**config.mk**
```make
export PLATFORM = ihp-sg13g2
export DESIGN_NAME = shift_add_multiplier_4_bit
export DESIGN_NICKNAME = d
export VERILOG_FILES = /design/src/rtl/shift_add_multiplier_4_bit.sv
export SDC_FILE = /design/constraint.sdc
export NUM_CORES = 1
export LEC_CHECK = 0
export BUFFER_PORTS_ARGS = -buffer_cell sg13g2_buf_1
export CORE_AREA = 22 22 95 98
export CTS_CLUSTER_DIAMETER = 30
export DETAILED_ROUTE_END_ITERATION = 10
export DIE_AREA = 0 0 117 120
export PLACE_DENSITY_LB_ADDON = 0.25
export SYNTH_ARGS = -nofsm -noshare
export SYNTH_HDL_FRONTEND = slang
export SYNTH_SLANG_ARGS = --single-unit
```
**constraint.sdc**
```tcl
create_clock -name clk -period 1.5 [get_ports clk]
set_clock_uncertainty 0.15 [all_clocks]
set_input_delay 0.3 -clock clk [delete_from_list [all_inputs] [get_ports clk]]
set_output_delay 0.3 -clock clk [all_outputs]
set_load 0.01 [all_outputs]
```
**src/rtl/shift_add_multiplier_4_bit.sv**
```systemverilog
// ---------------------------------------------------------------------------
// shift_add_multiplier_4_bit
//   Iterative 4x4 unsigned shift-and-add multiplier, 8-bit product after four
//   RUN cycles. One partial-product addition per cycle goes through a 4-bit
//   ripple-carry adder; its carry-out becomes the MSB of the shifted
//   accumulator, so the result is exact (0..225).
//
//   Ports:
//     clk      in   1  rising-edge clock
//     rst      in   1  asynchronous, active-high reset
//     start    in   1  begin a multiply (sampled only in IDLE)
//     a        in   4  multiplicand, captured on acceptance
//     b        in   4  multiplier, captured on acceptance
//     busy     out  1  high while in RUN
//     done     out  1  one-cycle pulse, product valid
//     product  out  8  result, held until the next completion
//
//   Build option:
//     APPROX_MULT_LSB_DROP_EN  when defined, the partial product for
//                              multiplier bit 0 is dropped (first iteration
//                              adds 0), giving a*(b & 4'b1110).
// ---------------------------------------------------------------------------

// 4-bit ripple-carry adder used for each partial-product addition.
//   a, b  in   4  operands
//   cin   in   1  carry in
//   sum   out  4  sum bits
//   cout  out  1  carry out
module ripple_carry_adder_4_bit (
  input  logic [3:0] a,
  input  logic [3:0] b,
  input  logic       cin,
  output logic [3:0] sum,
  output logic       cout
);
  logic [4:0] c;

  assign c[0] = cin;

  for (genvar i = 0; i < 4; i++) begin : g_fa
    assign sum[i]  = a[i] ^ b[i] ^ c[i];
    assign c[i+1]  = (a[i] & b[i]) | (c[i] & (a[i] ^ b[i]));
  end

  assign cout = c[4];
endmodule

module shift_add_multiplier_4_bit (
  input  logic       clk,
  input  logic       rst,
  input  logic       start,
  input  logic [3:0] a,
  input  logic [3:0] b,
  output logic       busy,
  output logic       done,
  output logic [7:0] product
);
  typedef enum logic [1:0] {
    IDLE = 2'd0,
    RUN  = 2'd1,
    DONE = 2'd2
  } state_t;

  state_t     state_q, state_d;
  logic [3:0] mcand_q, mcand_d;
  logic [3:0] acc_q,   acc_d;
  logic [3:0] mplr_q,  mplr_d;
  logic [1:0] cnt_q,   cnt_d;
  logic [7:0] prod_q,  prod_d;

  logic [3:0] addend;
  logic [3:0] sum;
  logic       cout;

  // Partial product selected by the current multiplier LSB.
`ifdef APPROX_MULT_LSB_DROP_EN
  // First iteration (cnt 0) corresponds to multiplier bit 0: always add 0.
  assign addend = (mplr_q[0] && (cnt_q != 2'd0)) ? mcand_q : 4'b0000;
`else
  assign addend = mplr_q[0] ? mcand_q : 4'b0000;
`endif

  ripple_carry_adder_4_bit u_adder (
    .a    (acc_q),
    .b    (addend),
    .cin  (1'b0),
    .sum  (sum),
    .cout (cout)
  );

  always_comb begin
    state_d = state_q;
    mcand_d = mcand_q;
    acc_d   = acc_q;
    mplr_d  = mplr_q;
    cnt_d   = cnt_q;
    prod_d  = prod_q;
    case (state_q)
      IDLE: begin
        if (start) begin
          mcand_d = a;
          mplr_d  = b;
          acc_d   = 4'd0;
          cnt_d   = 2'd0;
          state_d = RUN;
        end
      end
      RUN: begin
        // Shift the sum (with carry) into the accumulator; the bit falling
        // out of the accumulator enters the top of the multiplier register.
        {acc_d, mplr_d} = {cout, sum, mplr_q[3:1]};
        cnt_d           = cnt_q + 2'd1;
        if (cnt_q == 2'd3) begin
          prod_d  = {cout, sum, mplr_q[3:1]};
          state_d = DONE;
        end
      end
      DONE:    state_d = IDLE;
      default: state_d = IDLE;
    endcase
  end

  always_ff @(posedge clk or posedge rst) begin
    if (rst) begin
      state_q <= IDLE;
      mcand_q <= 4'd0;
      acc_q   <= 4'd0;
      mplr_q  <= 4'd0;
      cnt_q   <= 2'd0;
      prod_q  <= 8'h00;
    end else begin
      state_q <= state_d;
      mcand_q <= mcand_d;
      acc_q   <= acc_d;
      mplr_q  <= mplr_d;
      cnt_q   <= cnt_d;
      prod_q  <= prod_d;
    end
  end

  assign busy    = (state_q == RUN);
  assign done    = (state_q == DONE);
  assign product = prod_q;
endmodule
```
-- Word-level counts from Yosys, hierarchy flattened
Cells that the tools add are included.
- $add $sub $neg: 1
- equality and inequality tests: 5
- multiplexer cells: 10
- bitwise operators: 17
- reductions and logical operators: 6
- operators by type and width (operator ; number):
    one-hot mux 4 bit (2 select lines) ; 2
    two-way mux 4 bit ; 3
    one-hot mux 2 bit (2 select lines) ; 2
    AND reduction 2 bit ; 4
    bitwise AND 1 bit ; 7
    XOR 1 bit ; 7
    two-way mux 2 bit ; 3
    == test 2 bit, second input constant ; 2
    bitwise OR 1 bit ; 3
    adder 2 x 1 -> 2 bit, second input constant ; 1
    == test 2 x 1 -> 1 bit, second input constant ; 1
    zero test 2 bit ; 1
    != test 2 x 1 -> 1 bit, second input constant ; 1
    != test 2 bit, second input constant ; 1
    nonzero test 2 bit ; 1
- flip-flop bits (word level): 24
- input bits: 11
- output and inout port bits: 10

-- Logic depth before layout (Yosys ltp)
Gate-level depths: netlist of run 1.
- depth in word-level cells: 9
- depth in mapped cells: 6

-- Cells and area by module
Synthesis of run 1 repeated with hierarchy kept, for this count alone.
- cells, all modules: 112
- area total of the unflattened synthesis: 2117.1 µm²
- modules (own cells, without submodules) (module ; times used ; cells each ; area each (µm²) ; seq. area each (µm²)):
    shift_add_multiplier_4_bit ; 1 ; 90 ; 1875.8 ; 1175.7
    ripple_carry_adder_4_bit ; 1 ; 22 ; 241.3 ; 0.0

-- Worst setup path before layout of run 1
OpenSTA, ideal clock, no wires.
- path kind: input to register
- start: input port start
- end: register mcand_q[1]
- arrival time: 0.835 ns
- data required time: 1.228 ns
- setup slack: 0.393 ns
- stages on the path: 3
- path buffers: 0
- path through: nor2b_1 -> nor2b_1 -> mux2_1
- word-level cells in the longest chain between the ends: 1
- RTL lines (element ; RTL line ; RTL):
    start, declared ; 51 ; input logic start,
    AND reduction 2 bit (no source line) ; -- ;
    end signal, assigned ; 133 ; mcand_q <= mcand_d;
    end, declared ; 65 ; logic [3:0] mcand_q, mcand_d;
No other way between the ends.
A chain may end at the register's enable or synchronous reset.

-- Final worst setup path of run 1
- start: register state_q[0]
- end: output port busy
- word-level cells in the longest chain between the ends: 1
- RTL lines (element ; RTL line ; RTL):
    start, declared ; 64 ; state_t state_q, state_d;
    start signal, assigned ; 132 ; state_q <= state_d;
    == test 2 x 1 -> 1 bit ; 141 ; assign busy = (state_q == RUN);
    end, declared ; 54 ; output logic busy,
No other way between the ends.

==> results, run 1 <==
- The maximum number of buffers from clock root to sink is 2.
- Max-cap violations in this run came to 0.
- The floorplan step defined a die boundary enclosing around 0.014 mm2.
- The path class of the tightest hold or removal check is in2reg.
- The total track usage is under 10%.
- The final critical-path share of the clock period is 88.3%.
- The flop and latch count out of synthesis is 24.
- The cell type with the highest occurrence count on the critical path is sg13g2_buf_1.
- The routed via count is 902.
- The number of nets still failing antenna checks after routing is 0.
- The areal power density over the cells is between 900 and 1000 mW/mm2.
- The required time reported for the critical path endpoint is between 1 and 1.5 ns.
- The total wire length after detailed routing is about 3.6 mm.
- The nature of the critical path startpoint is a flip-flop.
- The worst setup slack after layout is ~0.18 ns.
- The number of placed instances, taps included, is 148.
- In this run the most critical hold path is launched from a[3].
- STA classifies the critical path endpoint as an output pin.
- The net count of the finished layout is roughly 170.
- The remaining design rule violation count is 0.
- The post-cts sizing count is 0.
- The worst-case hold slack is roughly 0.11 ns.
- The first global-routing pass estimated slightly below 6 mm of wire.
- The highest achievable clock rate is around 750 MHz.
- Setup repair after global routing left no endpoint under its margin.
- The clock tree from TritonCTS is done.
- The critical path crosses 4 cells after its start point.
- The number of pins exceeding their max-slew limit in the final report is 0.
- The number of detailed-route iterations in the first pass is 4.
- The final-layout fill cell count is between 300 and 400.
- Setup slack on the worst reg-to-reg path comes out at about 0.26 ns.
- Counting distinct cell types in the post-synthesis netlist gives 23.
- Power comes to 2.34 mW.
- In this design, the largest share of critical-path delay is due to buffers and inverters.
- The number of top-level pins is 21.
- Setup violations remaining at the end of the flow were counted as 0.
- After detailed routing, the average wire length per cell comes to approximately 23 um.
- The total congestion overflow after global routing is 0.
- 0 antenna diodes ended up in the layout.
- The category of the most critical setup path is reg2out.
- The worst hold path terminates at mcand_q[3]$_DFFE_PP0P_.
- The via count of the first global-routing pass was 938.
- Ranked by instance count, the synthesized netlist is headed by sg13g2_dfrbpq_1 (24), sg13g2_nand2_1 (20), sg13g2_o21ai_1 (18), sg13g2_nor2_1 (8).
- Sequential cells were found to cover a little under three fifths of the synthesized design area.
- At the placement stage, the worst setup path has a slack of between 0.15 and 0.2 ns.
- The clock latency on the worst-skew pair is 0.19 ns.
- After synthesis, the cell types taking the most area are sg13g2_dfrbpq_1 (56%), sg13g2_o21ai_1 (7.8%), sg13g2_nand2_1 (6.9%).
- In this design, the stage delay of the slowest critical-path cell is 0.22 ns.
- For this block, the initial DRC count from the detailed router was 25.
- After clock tree synthesis, the clock-pin slew on the worst setup and hold paths is approximately 0.040 ns.
- On the critical path, the stage with the largest delay is an instance of sg13g2_dfrbpq_1.
- After floorplanning, the core was sized to cover between 0.005 and 0.006 mm2.
- In the final layout, the share of cells above drive strength 1 is ~4.6%.
- The run finished with clean final reports.
- The maximum number of pins on one net before global-route repair is 9.
- For this run, the number of Yosys warnings is 1.
- The most area-hungry cell type in the Yosys netlist is sg13g2_dfrbpq_1.
- The total of buffers placed on input and output ports is 20.
- The deepest level of the CTS H-tree is 2.
- For this configuration, the core starts out at a cell density of between 40% and 50%.
- The cell area after synthesis is 0.00210 mm2.
- For this design, the CTS-stage hold fixing added 0 buffers.
- The static leakage power is roughly 190 nW.
- Among all flip-flop cells after synthesis, the most frequent one is sg13g2_dfrbpq_1.
- The worst slew margin relative to its limit is around 87%.
- The flow inserted 0 tap cells.
- The overall die width is about 120 um.
- Each instance of the synthesized netlist takes up on average around 17 um2.
- When the netlist entered floorplanning its net count stood at ~130.
- The cell depth of the worst hold path is 3.
- The synthesized design devotes to its leading area cell type between 50 and 60% of total area.
- In the post-synthesis netlist, the cell with the most instances is sg13g2_dfrbpq_1.
- The root buffer selected by CTS is sg13g2_buf_4.
- The max-fanout violation count is 0.
- The placed standard-cell area is ~0.0023 mm2.
- The cell depth of the worst flop-to-flop path is 5.
- The initial antenna violation count came to 0.
- The chip height is between 100 and 150 um.
- TritonCTS created 5 clock buffers.
- The routability congestion estimate is 0.490.
- The finished cells cover about 0.0024 mm2.
- From synthesis to final layout, the design area changed by 12.3%.
- In the routed layout, each cell is associated on average with a via count of 5.90.
- The number of core rows is 19.
- The startpoint identified for the worst register-to-register timing path is acc_q[0]$_DFFE_PP0P_.
- Summed over all failing endpoints, the final setup total negative slack is 0 ns.
- Data on the critical path arrives at its endpoint at about 0.87 ns.
- Once detailed placement completed, the half-perimeter wirelength came to about 2.8 mm.
- IR analysis of the VDD net gives a maximum drop of between 5 and 6 mV.
- The count of non-filler cells in the finished layout is around 150.
- The count of buffering cells on the critical path with inverters included is 3.
- The critical path goes through buf_1 -> nand2_1 -> inv_1 -> buf_1.
- In this run the post-CTS setup repair buffer count came out at 0.
- The utilization after layout is between 40% and 50%.
- The endpoint identified for the worst register-to-register timing path is acc_q[2]$_DFFE_PP0P_.
- The largest fanout on the critical path is 8.
- After technology mapping, the gate count stands at between 100 and 150.
- For the pin with the worst max-slew slack, the measured transition is between 0.3 and 0.4 ns.
- The tree built by TritonCTS fans out to 24 sinks.
- The worst path in the final design needs a cycle of approximately 1.3 ns, including I/O delays and setup.
- The number of hold violations in the final report is 0.
where the power goes:
group / total (mW) / switching (mW) / internal, mW
Sequential: 1.39 / 0.132 / 1.26
Clock: 0.253 / 0.130 / 0.123
Combinational: 0.704 / 0.401 / 0.303
registers in the layout, summed over array words and instances (netlist names):
name / cells
acc_q: 4
cnt_q: 2
mcand_q: 4
mplr_q: 4
product: 8
state_q: 2
cell families (layout without fill, tap and decap cells):
logic type | after synthesis | after routing | synth area share (%)
xor+xnor | 4 | 4 | 2.77
simple gates | 50 | 50 | 20.1
compound gates | 28 | 28 | 12.6
flops | 24 | 24 | 56.1
mux | 6 | 6 | 5.19
buf+inv | 10 | 41 | 3.29
worst max-delay path by stage:
stage,slack [ns],to,from
after CTS,0.15,busy,state_q[0]$_DFFE_PP0P_
final,0.18,busy,state_q[0]$_DFFE_PP0P_
after floorplan,0.39,mcand_q[1]$_DFFE_PP0P_,start
after global placement,0.19,mcand_q[1]$_DFFE_PP0P_,start
after detailed placement,0.16,mcand_q[1]$_DFFE_PP0P_,start
after global routing,0.09,busy,state_q[0]$_DFFE_PP0P_
final cells by class:
class / instances / area (um2) / area share (%)
clock buffers: 5 / 72.6 / 3.08
inverters: 6 / 34.5 / 1.46
multi-input cells: 88 / 853 / 36.2
flip-flops and latches: 24 / 1180 / 49.9
repair buffers: 30 / 220 / 9.32
metal layers:
metal   wire length (um)  up-vias  track usage (%)
Metal1                 -      502                -
Metal2              2100      392             10.4
Metal3              1460        8             5.61
Metal4                19        0                0
Metal5                 0        -                0
cells in the final DEF (no fill, tap or decap):
cell type,instances
sg13g2_buf_1,29
sg13g2_dfrbpq_1,24
sg13g2_nand2_1,20
sg13g2_o21ai_1,18
sg13g2_nor2_1,8
sg13g2_nor2b_1,6
sg13g2_mux2_1,6
sg13g2_a21oi_1,5
sg13g2_inv_1,5
sg13g2_buf_4,5
sg13g2_a22oi_1,4
sg13g2_nor3_1,4
sg13g2_xor2_1,3
sg13g2_nand4_1,3
sg13g2_nand3_1,3
sg13g2_or2_1,2
sg13g2_inv_2,1
sg13g2_and3_1,1
sg13g2_nand2b_1,1
sg13g2_xnor2_1,1
sg13g2_nand3b_1,1
sg13g2_a21o_1,1
sg13g2_and4_1,1
sg13g2_buf_2,1
tightest hold or removal path: cells and delay by family:
kind            cells  cell delay [ns]
compound gates      1             0.04
simple gates        1             0.03
buf+inv             1             0.05
Note: power is estimated with default switching activity, not from simulation.
==> inputs of run 2 (changes only) <==
Settings changed: ABC_AREA set to 1, CORE_AREA 22 22 95 98 to 22 22 91 100, DIE_AREA 0 0 117 120 to 0 0 113 122.
==> results, run 2 <==
- The chip height is 122 um (+1.7%).
- The largest fanout on the critical path came to 7 (-1).
- The post-synthesis net count is 129 (-3.0%).
- The net switching share of the total power is 29.0% (+0.71 points).
- The per-instance average area after synthesis was 17.2 um2 (-0.19%).
- The hold-fix buffer count after cts is 0 (unchanged).
- The endpoint type of the worst setup path is a flip-flop.
- The startpoint of the worst-slack reg-to-reg timing path is mplr_q[0]$_DFFE_PP0P_.
- The pre-CTS setup slack is 0.233 ns (+0.0739 ns).
- The number of nets still failing antenna checks after routing is 0 (unchanged).
- The critical path data arrival time came to 1.15 ns (+0.28 ns).
- The areal power density over the cells is 1090 mW/mm2 (+9.1%).
- The internal power component is 1.74 mW (+3.4%).
- The largest delay contributor family on the critical path is simple AND/OR/NAND/NOR gates.
- The flop and latch count out of synthesis is 24 (unchanged).
- The worst setup path is launched from a flip-flop.
- The die area is 0.0138 mm2 (-1.8%).
- The placeable core region is 0.00519 mm2 (-0.31%).
- The time the worst path needs with I/O delays and setup is 1.23 ns (-0.0994 ns).
- The number of unique standard cell types used by synthesis was 19 (-17%).
- The clock latency on the worst-skew pair is 0.19 ns (about the same).
- The final-layout fill cell count is 323 (-2.4%).
- The total of buffers placed on input and output ports is 20 (unchanged).
- By instance count, the cell type seen most on the critical path is sg13g2_nand2_2.
- The TritonCTS buffer count was 5 (unchanged).
- The stage delay of the slowest cell on the critical path is 0.20 ns (-0.02 ns).
- The number of detailed-route iterations in the first pass was 4 (unchanged).
- The area added between synthesis and finish is 11.4%.
- The total track usage is 3.66% (-0.17 points).
- The buffer count from post-CTS setup fixing was 0 (unchanged).
- The maximum number of pins on one net before global-route repair came to 9 (unchanged).
- The count of buffering cells on the critical path with inverters included is 2 (-1).
- The count of maximum capacitance violations came to 0 (unchanged).
- The switching component of the power is 710 uW (+7.1%).
- The average routed wire per standard cell is 22.5 um (-4.1%).
- The most frequent standard cell in the layout excluding fill and tap cells is sg13g2_buf_1.
- The final count of negative-setup-slack endpoints is 0 (unchanged).
- The static leakage power came to 191 nW (+2.4%).
- The total wire length after detailed routing is 3.33 mm (-7.2%).
- The net count of the finished layout is 161 (-3.0%).
- The total number of clock tree sinks is 24 (unchanged).
- The count of inserted tapcells was 0 (unchanged).
- Tracing the worst setup path back leads to its startpoint at mplr_q[0]$_DFFE_PP0P_.
- The cell area after synthesis is 0.00202 mm2 (-3.5%).
- Among all flip-flop cells after synthesis, the most frequent one is sg13g2_dfrbpq_1.
- The CTS clock-pin slew for the worst setup and hold paths is 0.05 ns (about the same).
- The actual transition at the worst max-transition pin is 0.290 ns (-0.0252 ns).
- The tree is rooted in a sg13g2_buf_4.
- The number of warnings printed during yosys synthesis is 1 (unchanged).
- The detailed-placement wirelength estimate is 2.64 mm (-6.7%).
- The tightest min-delay check is of the reg2reg type.
- The final critical-path share of the clock period was 81.7% (-6.6 points).
- The initial core utilization is 39.0% (-1.3 points).
- The number of instances in the placed design is 143 (-3.4%).
- The via count of the first global-routing pass is 887 (-5.4%).
- On the critical path, the stage with the largest delay is an instance of sg13g2_dfrbpq_1.
- Sorting the synthesized cells by area gives the leading types as sg13g2_dfrbpq_1 (58%), sg13g2_nand2_1 (7.9%), sg13g2_inv_1 (4.6%).
- The share of the synthesized area in the top cell type was 58.1% (+2.0 points).
- The number of core rows is 20 (+1).
- The share of total power in the clock network came to 10.6% (-0.2 points).
- The deepest level of the CTS H-tree was 2 (unchanged).
- The maximum number of buffers from clock root to sink is 2 (unchanged).
- The beginning of the worst hold path is product[2]$_DFFE_PP0P_.
- The fraction of final layout cells with drive strength greater than 1 is 8.78% (+4.2 points).
- The initial antenna violation count came to 0 (unchanged).
- The initial detailed-routing violation count came to 55 (+120%).
- By count the netlist is led by sg13g2_dfrbpq_1 (24), sg13g2_nand2_1 (22), sg13g2_inv_1 (17), sg13g2_o21ai_1 (9), sg13g2_nor2_1 (8).
- The total congestion overflow after global routing is 0 (unchanged).
- The slack of the worst reg-to-reg path is 0.27 ns (about the same).
- The required time reported for the critical path endpoint is 1.43 ns (+0.38 ns).
- The proportion of power drawn by flip-flops and latches is 57.6% (-1.6 points).
- The max-fanout violation count is 0 (unchanged).
- The routability congestion estimate is 0.478 (-2.5%).
- The worst setup slack after layout came to 0.275 ns (+0.0994 ns).
- The number of top-level pins is 21 (unchanged).
- The routed via count was 841 (-6.8%).
- Setup repair after global routing left no endpoint under its margin.
- The number of diodes added for antenna fixing is 0 (unchanged).
- The wire length of the first global-routing pass came to 5.30 mm (-9.7%).
- The remaining design rule violation count is 0 (unchanged).
- The count of non-filler cells in the finished layout is 148 (-3.3%).
- The instance count of the mapped netlist is 118 (-3.3%).
- The most area-hungry cell type in the Yosys netlist is sg13g2_dfrbpq_1.
- The signal on the critical path passes through buf_1 -> nand2_1 -> nor2_1 -> inv_1 -> o21ai_1 -> nand2_2 -> nand2_2 -> nand2_2 -> nand2_2 -> nand2_1 -> nand2_1.
- The most numerous cell in the Yosys netlist is sg13g2_dfrbpq_1.
- The combinational power share is 31.8% (+1.8 points).
- The worst slew margin relative to its limit is 88.4% (+1.0 points).
- The total power is 2.45 mW (+4.5%).
- The overall die width is 113 um (-3.4%).
- Leaving out fill and tap cells, the most frequent cells in the layout are sg13g2_buf_1 (27), sg13g2_dfrbpq_1 (24), sg13g2_nand2_1 (22).
- The largest vdd supply drop came to 6.91 mV (+19%).
- The highest achievable clock rate came to 816 MHz (+8.1%).
- TritonCTS built the clock tree.
- The total negative setup slack is 0 ns (unchanged).
- The sequential fraction of the synthesis area is 58.1% (+2.0 points).
- The average vias per placed instance is 5.68 (-3.6%).
- The flow ran to the end, and the final reports show no timing, DRC or antenna violations.
- The flip-flop count of the largest register, all copies and words added came to 8 (unchanged).
- The post-cts sizing count is 0 (unchanged).
- The number of pins exceeding their max-slew limit in the final report is 0 (unchanged).
- The number of hold violations in the final report is 0 (unchanged).
- The category of the most critical setup path is reg2reg.
[run 2: cell types whose count changed after synthesis, sizes merged, moves of 3 or more]
cell    previous run  this run
nand3              3         6
o21ai             18         9
inv                6        18
a22oi              4         1
nor2b              6         1
xor2               3         0
nand2             20        26
nand4              3         0
a221oi             0         3
[run 2: worst paths after layout]
path / end / cells after the start
worst max-delay path: product[7]$_DFFE_PP0P_ / 11
worst min-delay path: product[2]$_DFFE_PP0P_ / 2
worst max register to register: product[7]$_DFFE_PP0P_ / 11
worst min register to register: product[2]$_DFFE_PP0P_ / 2
max in group asynchronous: product[1]$_DFFE_PP0P_ / 3
min in group asynchronous: product[7]$_DFFE_PP0P_ / 2
[run 2: routing by layer]
metal | vias to the layer above | GRT usage [%] | wire length (um)
Metal1 | 462 | - | -
Metal2 | 373 | 9.93 | 1900
Metal3 | 6 | 5.36 | 1420
Metal4 | 0 | 0 | 7
Metal5 | - | 0 | 0
[run 2: per-stage QoR]
stage,cell area [um2],hold WS (ns),utilization (%)
after floorplan,2020,0.118,-
after global placement,2180,0.126,42.1
after detailed placement,2180,0.131,42.1
after CTS,2260,0.137,43.5
after global routing,2260,0.136,43.5
final,2260,0.140,43.5
[run 2: logic make-up (layout without fill, tap and decap cells)]
| family | count (synthesis) | after routing | share of synthesized area [%] |
|---|---|---|---|
| buffers and inverters | 21 | 51 | 7.44 |
| flip-flops | 24 | 24 | 58.1 |
| AND/OR/NAND/NOR | 47 | 47 | 18.9 |
| AO/OA/AOI/OAI | 18 | 18 | 8.96 |
| XOR/XNOR | 3 | 3 | 2.15 |
| multiplexers | 5 | 5 | 4.48 |
[run 2: area by class of cell]
cell class | instances | area [um2] | area share (%)
Inverter | 18 | 103 | 4.59
Sequential cell | 24 | 1180 | 52.1
Multi-Input combinational cell | 73 | 699 | 31.0
Timing Repair Buffer | 28 | 205 | 9.09
Clock buffer | 5 | 72.6 | 3.22
[run 2: power groups by stage]
stage,combinational (mW),clock (mW),sequential (mW)
after detailed placement,0.791,0,1.42
after global routing,0.895,0.285,1.43
final,0.779,0.260,1.41
after global placement,0.779,0,1.42
after CTS,0.796,0.268,1.41
after floorplan,0.581,0,1.42
[run 2: tightest hold or removal path: stages, from the launching register on]
cell,delay [ns]
sg13g2_dfrbpq_1,0.18
sg13g2_nand2_1,0.04
sg13g2_o21ai_1,0.04
==> inputs of run 3 (changes only) <==
Clock period 1.5 ns to 1 ns, I/O delays scaled along.
==> results, run 3 (synthesis results as in run 2) <==
- The total wire length after detailed routing was 3.61 mm (+8.5%).
- The final reports fail on setup timing.
- The deepest level of the CTS H-tree was 2 (unchanged).
- The final critical-path share of the clock period is 105% (+24 points).
- The maximum number of pins on one net before global-route repair came to 8 (-1).
- The remaining design rule violation count is 0 (unchanged).
- The initial antenna violation count is 0 (unchanged).
- The flip-flop count of the largest register, all copies and words added is 8 (unchanged).
- The routed via count is 907 (+7.8%).
- The CTS clock-pin slew for the worst setup and hold paths is 0.04 ns (about the same).
- Setup repair after global routing could not meet its margin everywhere.
- The total number of clock tree sinks is 24 (unchanged).
- The tightest min-delay check is of the in2reg type.
- The total power is 4.31 mW (+76%).
- Leaving out fill and tap cells, the most frequent cells in the layout are sg13g2_buf_1 (34), sg13g2_dfrbpq_1 (22), sg13g2_nand2_1 (18).
- The total congestion overflow after global routing came to 0 (unchanged).
- The via count of the first global-routing pass is 998 (+13%).
- The count of maximum capacitance violations came to 0 (unchanged).
- Walking the worst path, the cells encountered are nand3_1 -> o21ai_1 -> nand2_2 -> nand2_2 -> nand2_2 -> nand2_2 -> nand2_2 -> nand2_1.
- The routing layer with the top usage in global route is Metal2.
- The critical path data arrival time is 0.99 ns (-0.16 ns).
- The area taken by flip-flops and latches is 0.00118 mm2 (+0.31%).
- The root buffer cell chosen for the clock tree is sg13g2_buf_4.
- The clock tree from TritonCTS is done.
- The number of core rows came to 20 (unchanged).
- The number of instances in the placed design came to 159 (+11%).
- The wire length of the first global-routing pass is 5.80 mm (+9.5%).
- The TritonCTS buffer count is 5 (unchanged).
- The final count of negative-setup-slack endpoints is 5 (+5).
- The number of top-level pins was 21 (unchanged).
- The cell with the largest stage delay on the worst path is sg13g2_dfrbpq_2.
- The initial detailed-routing violation count is 29 (-47%).
- The fraction of final layout cells with drive strength greater than 1 came to 24.1% (+15 points).
- The count of inserted tapcells was 0 (unchanged).
- The largest fanout on the critical path is 7 (unchanged).
- By startpoint and endpoint, the worst setup path is classified as reg2reg.
- The average routed wire per standard cell was 21.2 um (-5.6%).
- The number of pins exceeding their max-slew limit in the final report was 0 (unchanged).
- The count of buffering cells on the critical path with inverters included is 0 (-2).
- The final-layout fill cell count came to 308 (-4.6%).
- The number of detailed-route iterations in the first pass is 4 (unchanged).
- The Metal2 routing resource usage after global routing is 10.9% (+0.98 points).
- The area added between synthesis and finish is 29.7%.
- The total track usage came to 4.05% (+0.39 points).
- The chip height is 122 um (unchanged).
- The routability congestion estimate is 0.485 (+1.4%).
- The area occupied by multi-input gates was 728 um2 (+4.2%).
- The die area was 0.0138 mm2 (unchanged).
- The count of non-filler cells in the finished layout is 170 (+15%).
- The stage delay of the slowest cell on the critical path was 0.22 ns (+0.02 ns).
- The Metal4 track demand over resource is 0% (unchanged).
- The nature of the critical path startpoint is a flip-flop.
- The number of diodes added for antenna fixing was 0 (unchanged).
- Grouping stages by cell kind, the critical path spends the most delay in simple AND/OR/NAND/NOR gates.
- The average vias per placed instance is 5.34 (-6.1%).
- The largest vdd supply drop is 9.62 mV (+39%).
- The number of nets still failing antenna checks after routing was 0 (unchanged).
- The total of buffers placed on input and output ports was 20 (unchanged).
- The worst setup path is captured at a flip-flop.
- The clock latency on the worst-skew pair is 0.19 ns (about the same).
- The maximum number of buffers from clock root to sink came to 2 (unchanged).
- The worst-case hold slack is 0.0429 ns (-0.0968 ns).
- The run finished, with violations left.
- The detailed-placement wirelength estimate is 2.79 mm (+5.6%).
- The net count of the finished layout is 183 (+14%).
- The placeable core region is 0.00519 mm2 (unchanged).
- The time the worst path needs with I/O delays and setup is 1.05 ns (-0.170 ns).
- The Metal3 usage came to 6.00% (+0.64 points).
- Counting stages on the worst path, the most repeated cell is sg13g2_nand2_2.
- The areal power density over the cells is 1640 mW/mm2 (+51%).
- The max-fanout violation count is 0 (unchanged).
- The actual transition at the worst max-transition pin is 0.185 ns (-0.105 ns).
- The worst slew margin relative to its limit was 92.6% (+4.2 points).
- The number of hold violations in the final report was 0 (unchanged).
- The highest achievable clock rate came to 948 MHz (+16%).
- The initial core utilization came to 39.0% (unchanged).
- The worst setup slack after layout came to -0.0548 ns (-0.330 ns).
- The overall die width came to 113 um (unchanged).
- The most frequent standard cell in the layout excluding fill and tap cells is sg13g2_buf_1.
- The required time reported for the critical path endpoint is 0.93 ns (-0.50 ns).
- The static leakage power came to 175 nW (-8.3%).
- The hold-fix buffer count after cts is 0 (unchanged).
[run 3: cell types whose count changed in the layout (fill, tap and decap cells not counted), sizes merged]
cell / change
buf: +22
[run 3: layout make-up]
| class | count | area share, % |
|---|---|---|
| clock buffers | 5 | 2.76 |
| multi-input cells | 73 | 27.7 |
| repair buffers | 50 | 20.4 |
| flip-flops and latches | 24 | 44.9 |
| inverters | 18 | 4.28 |
[run 3: worst register-to-register path: stages, from the launching register on]
cell	delay [ns]
sg13g2_dfrbpq_2	0.22
sg13g2_nand3_1	0.10
sg13g2_o21ai_1	0.17
sg13g2_nand2_2	0.09
sg13g2_nand2_2	0.04
sg13g2_nand2_2	0.06
sg13g2_nand2_2	0.05
sg13g2_nand2_2	0.04
sg13g2_nand2_1	0.03
[run 3: path summary, 6_finish.rpt]
check | start | to | slack (ns) | cells past startpoint
max in group asynchronous | rst | mplr_q[2]$_DFFE_PP0P_ | 0.33 | 3
max | mplr_q[0]$_DFFE_PP0P_ | product[7]$_DFFE_PP0P_ | -0.05 | 8
min in group asynchronous | rst | product[5]$_DFFE_PP0P_ | 0.20 | 2
max reg2reg | mplr_q[0]$_DFFE_PP0P_ | product[7]$_DFFE_PP0P_ | -0.05 | 8
min | a[1] | mcand_q[1]$_DFFE_PP0P_ | 0.04 | 2
min reg2reg | product[5]$_DFFE_PP0P_ | product[5]$_DFFE_PP0P_ | 0.14 | 2
[run 3: power breakdown]
group / switching [mW] / internal [mW]
registers: 0.153 / 1.97
logic: 0.866 / 0.946
clock network: 0.198 / 0.184
[run 3: metal layers]
layer | wire [um] | part of all wire [%]
Metal2 | 1990 | 55
Metal5 | 0 | 0
Metal3 | 1510 | 42
Metal4 | 103 | 2.9
[run 3: what timing repair did]
| item | CTS | global route |
|---|---|---|
| gates resized for setup | 12 | 21 |
| setup endpoints to repair | 14 | 23 |
| setup buffers | 5 | 3 |
| hold endpoints to repair | 0 | 0 |
| pin swaps | 5 | 11 |
[run 3: stage by stage]
step	setup WS (ns)	util [%]	setup TNS (ns)	area, um2
6_report	-0.0548	50.6	-0.242	2630
2_1_floorplan	-0.0811	-	-0.276	2020
3_5_place_dp	-0.0873	44.9	-0.337	2330
3_3_place_gp	-0.0522	44.9	-0.165	2330
5_1_grt	-0.127	50.6	-0.742	2630
4_1_cts	-0.0572	48.4	-0.245	2510
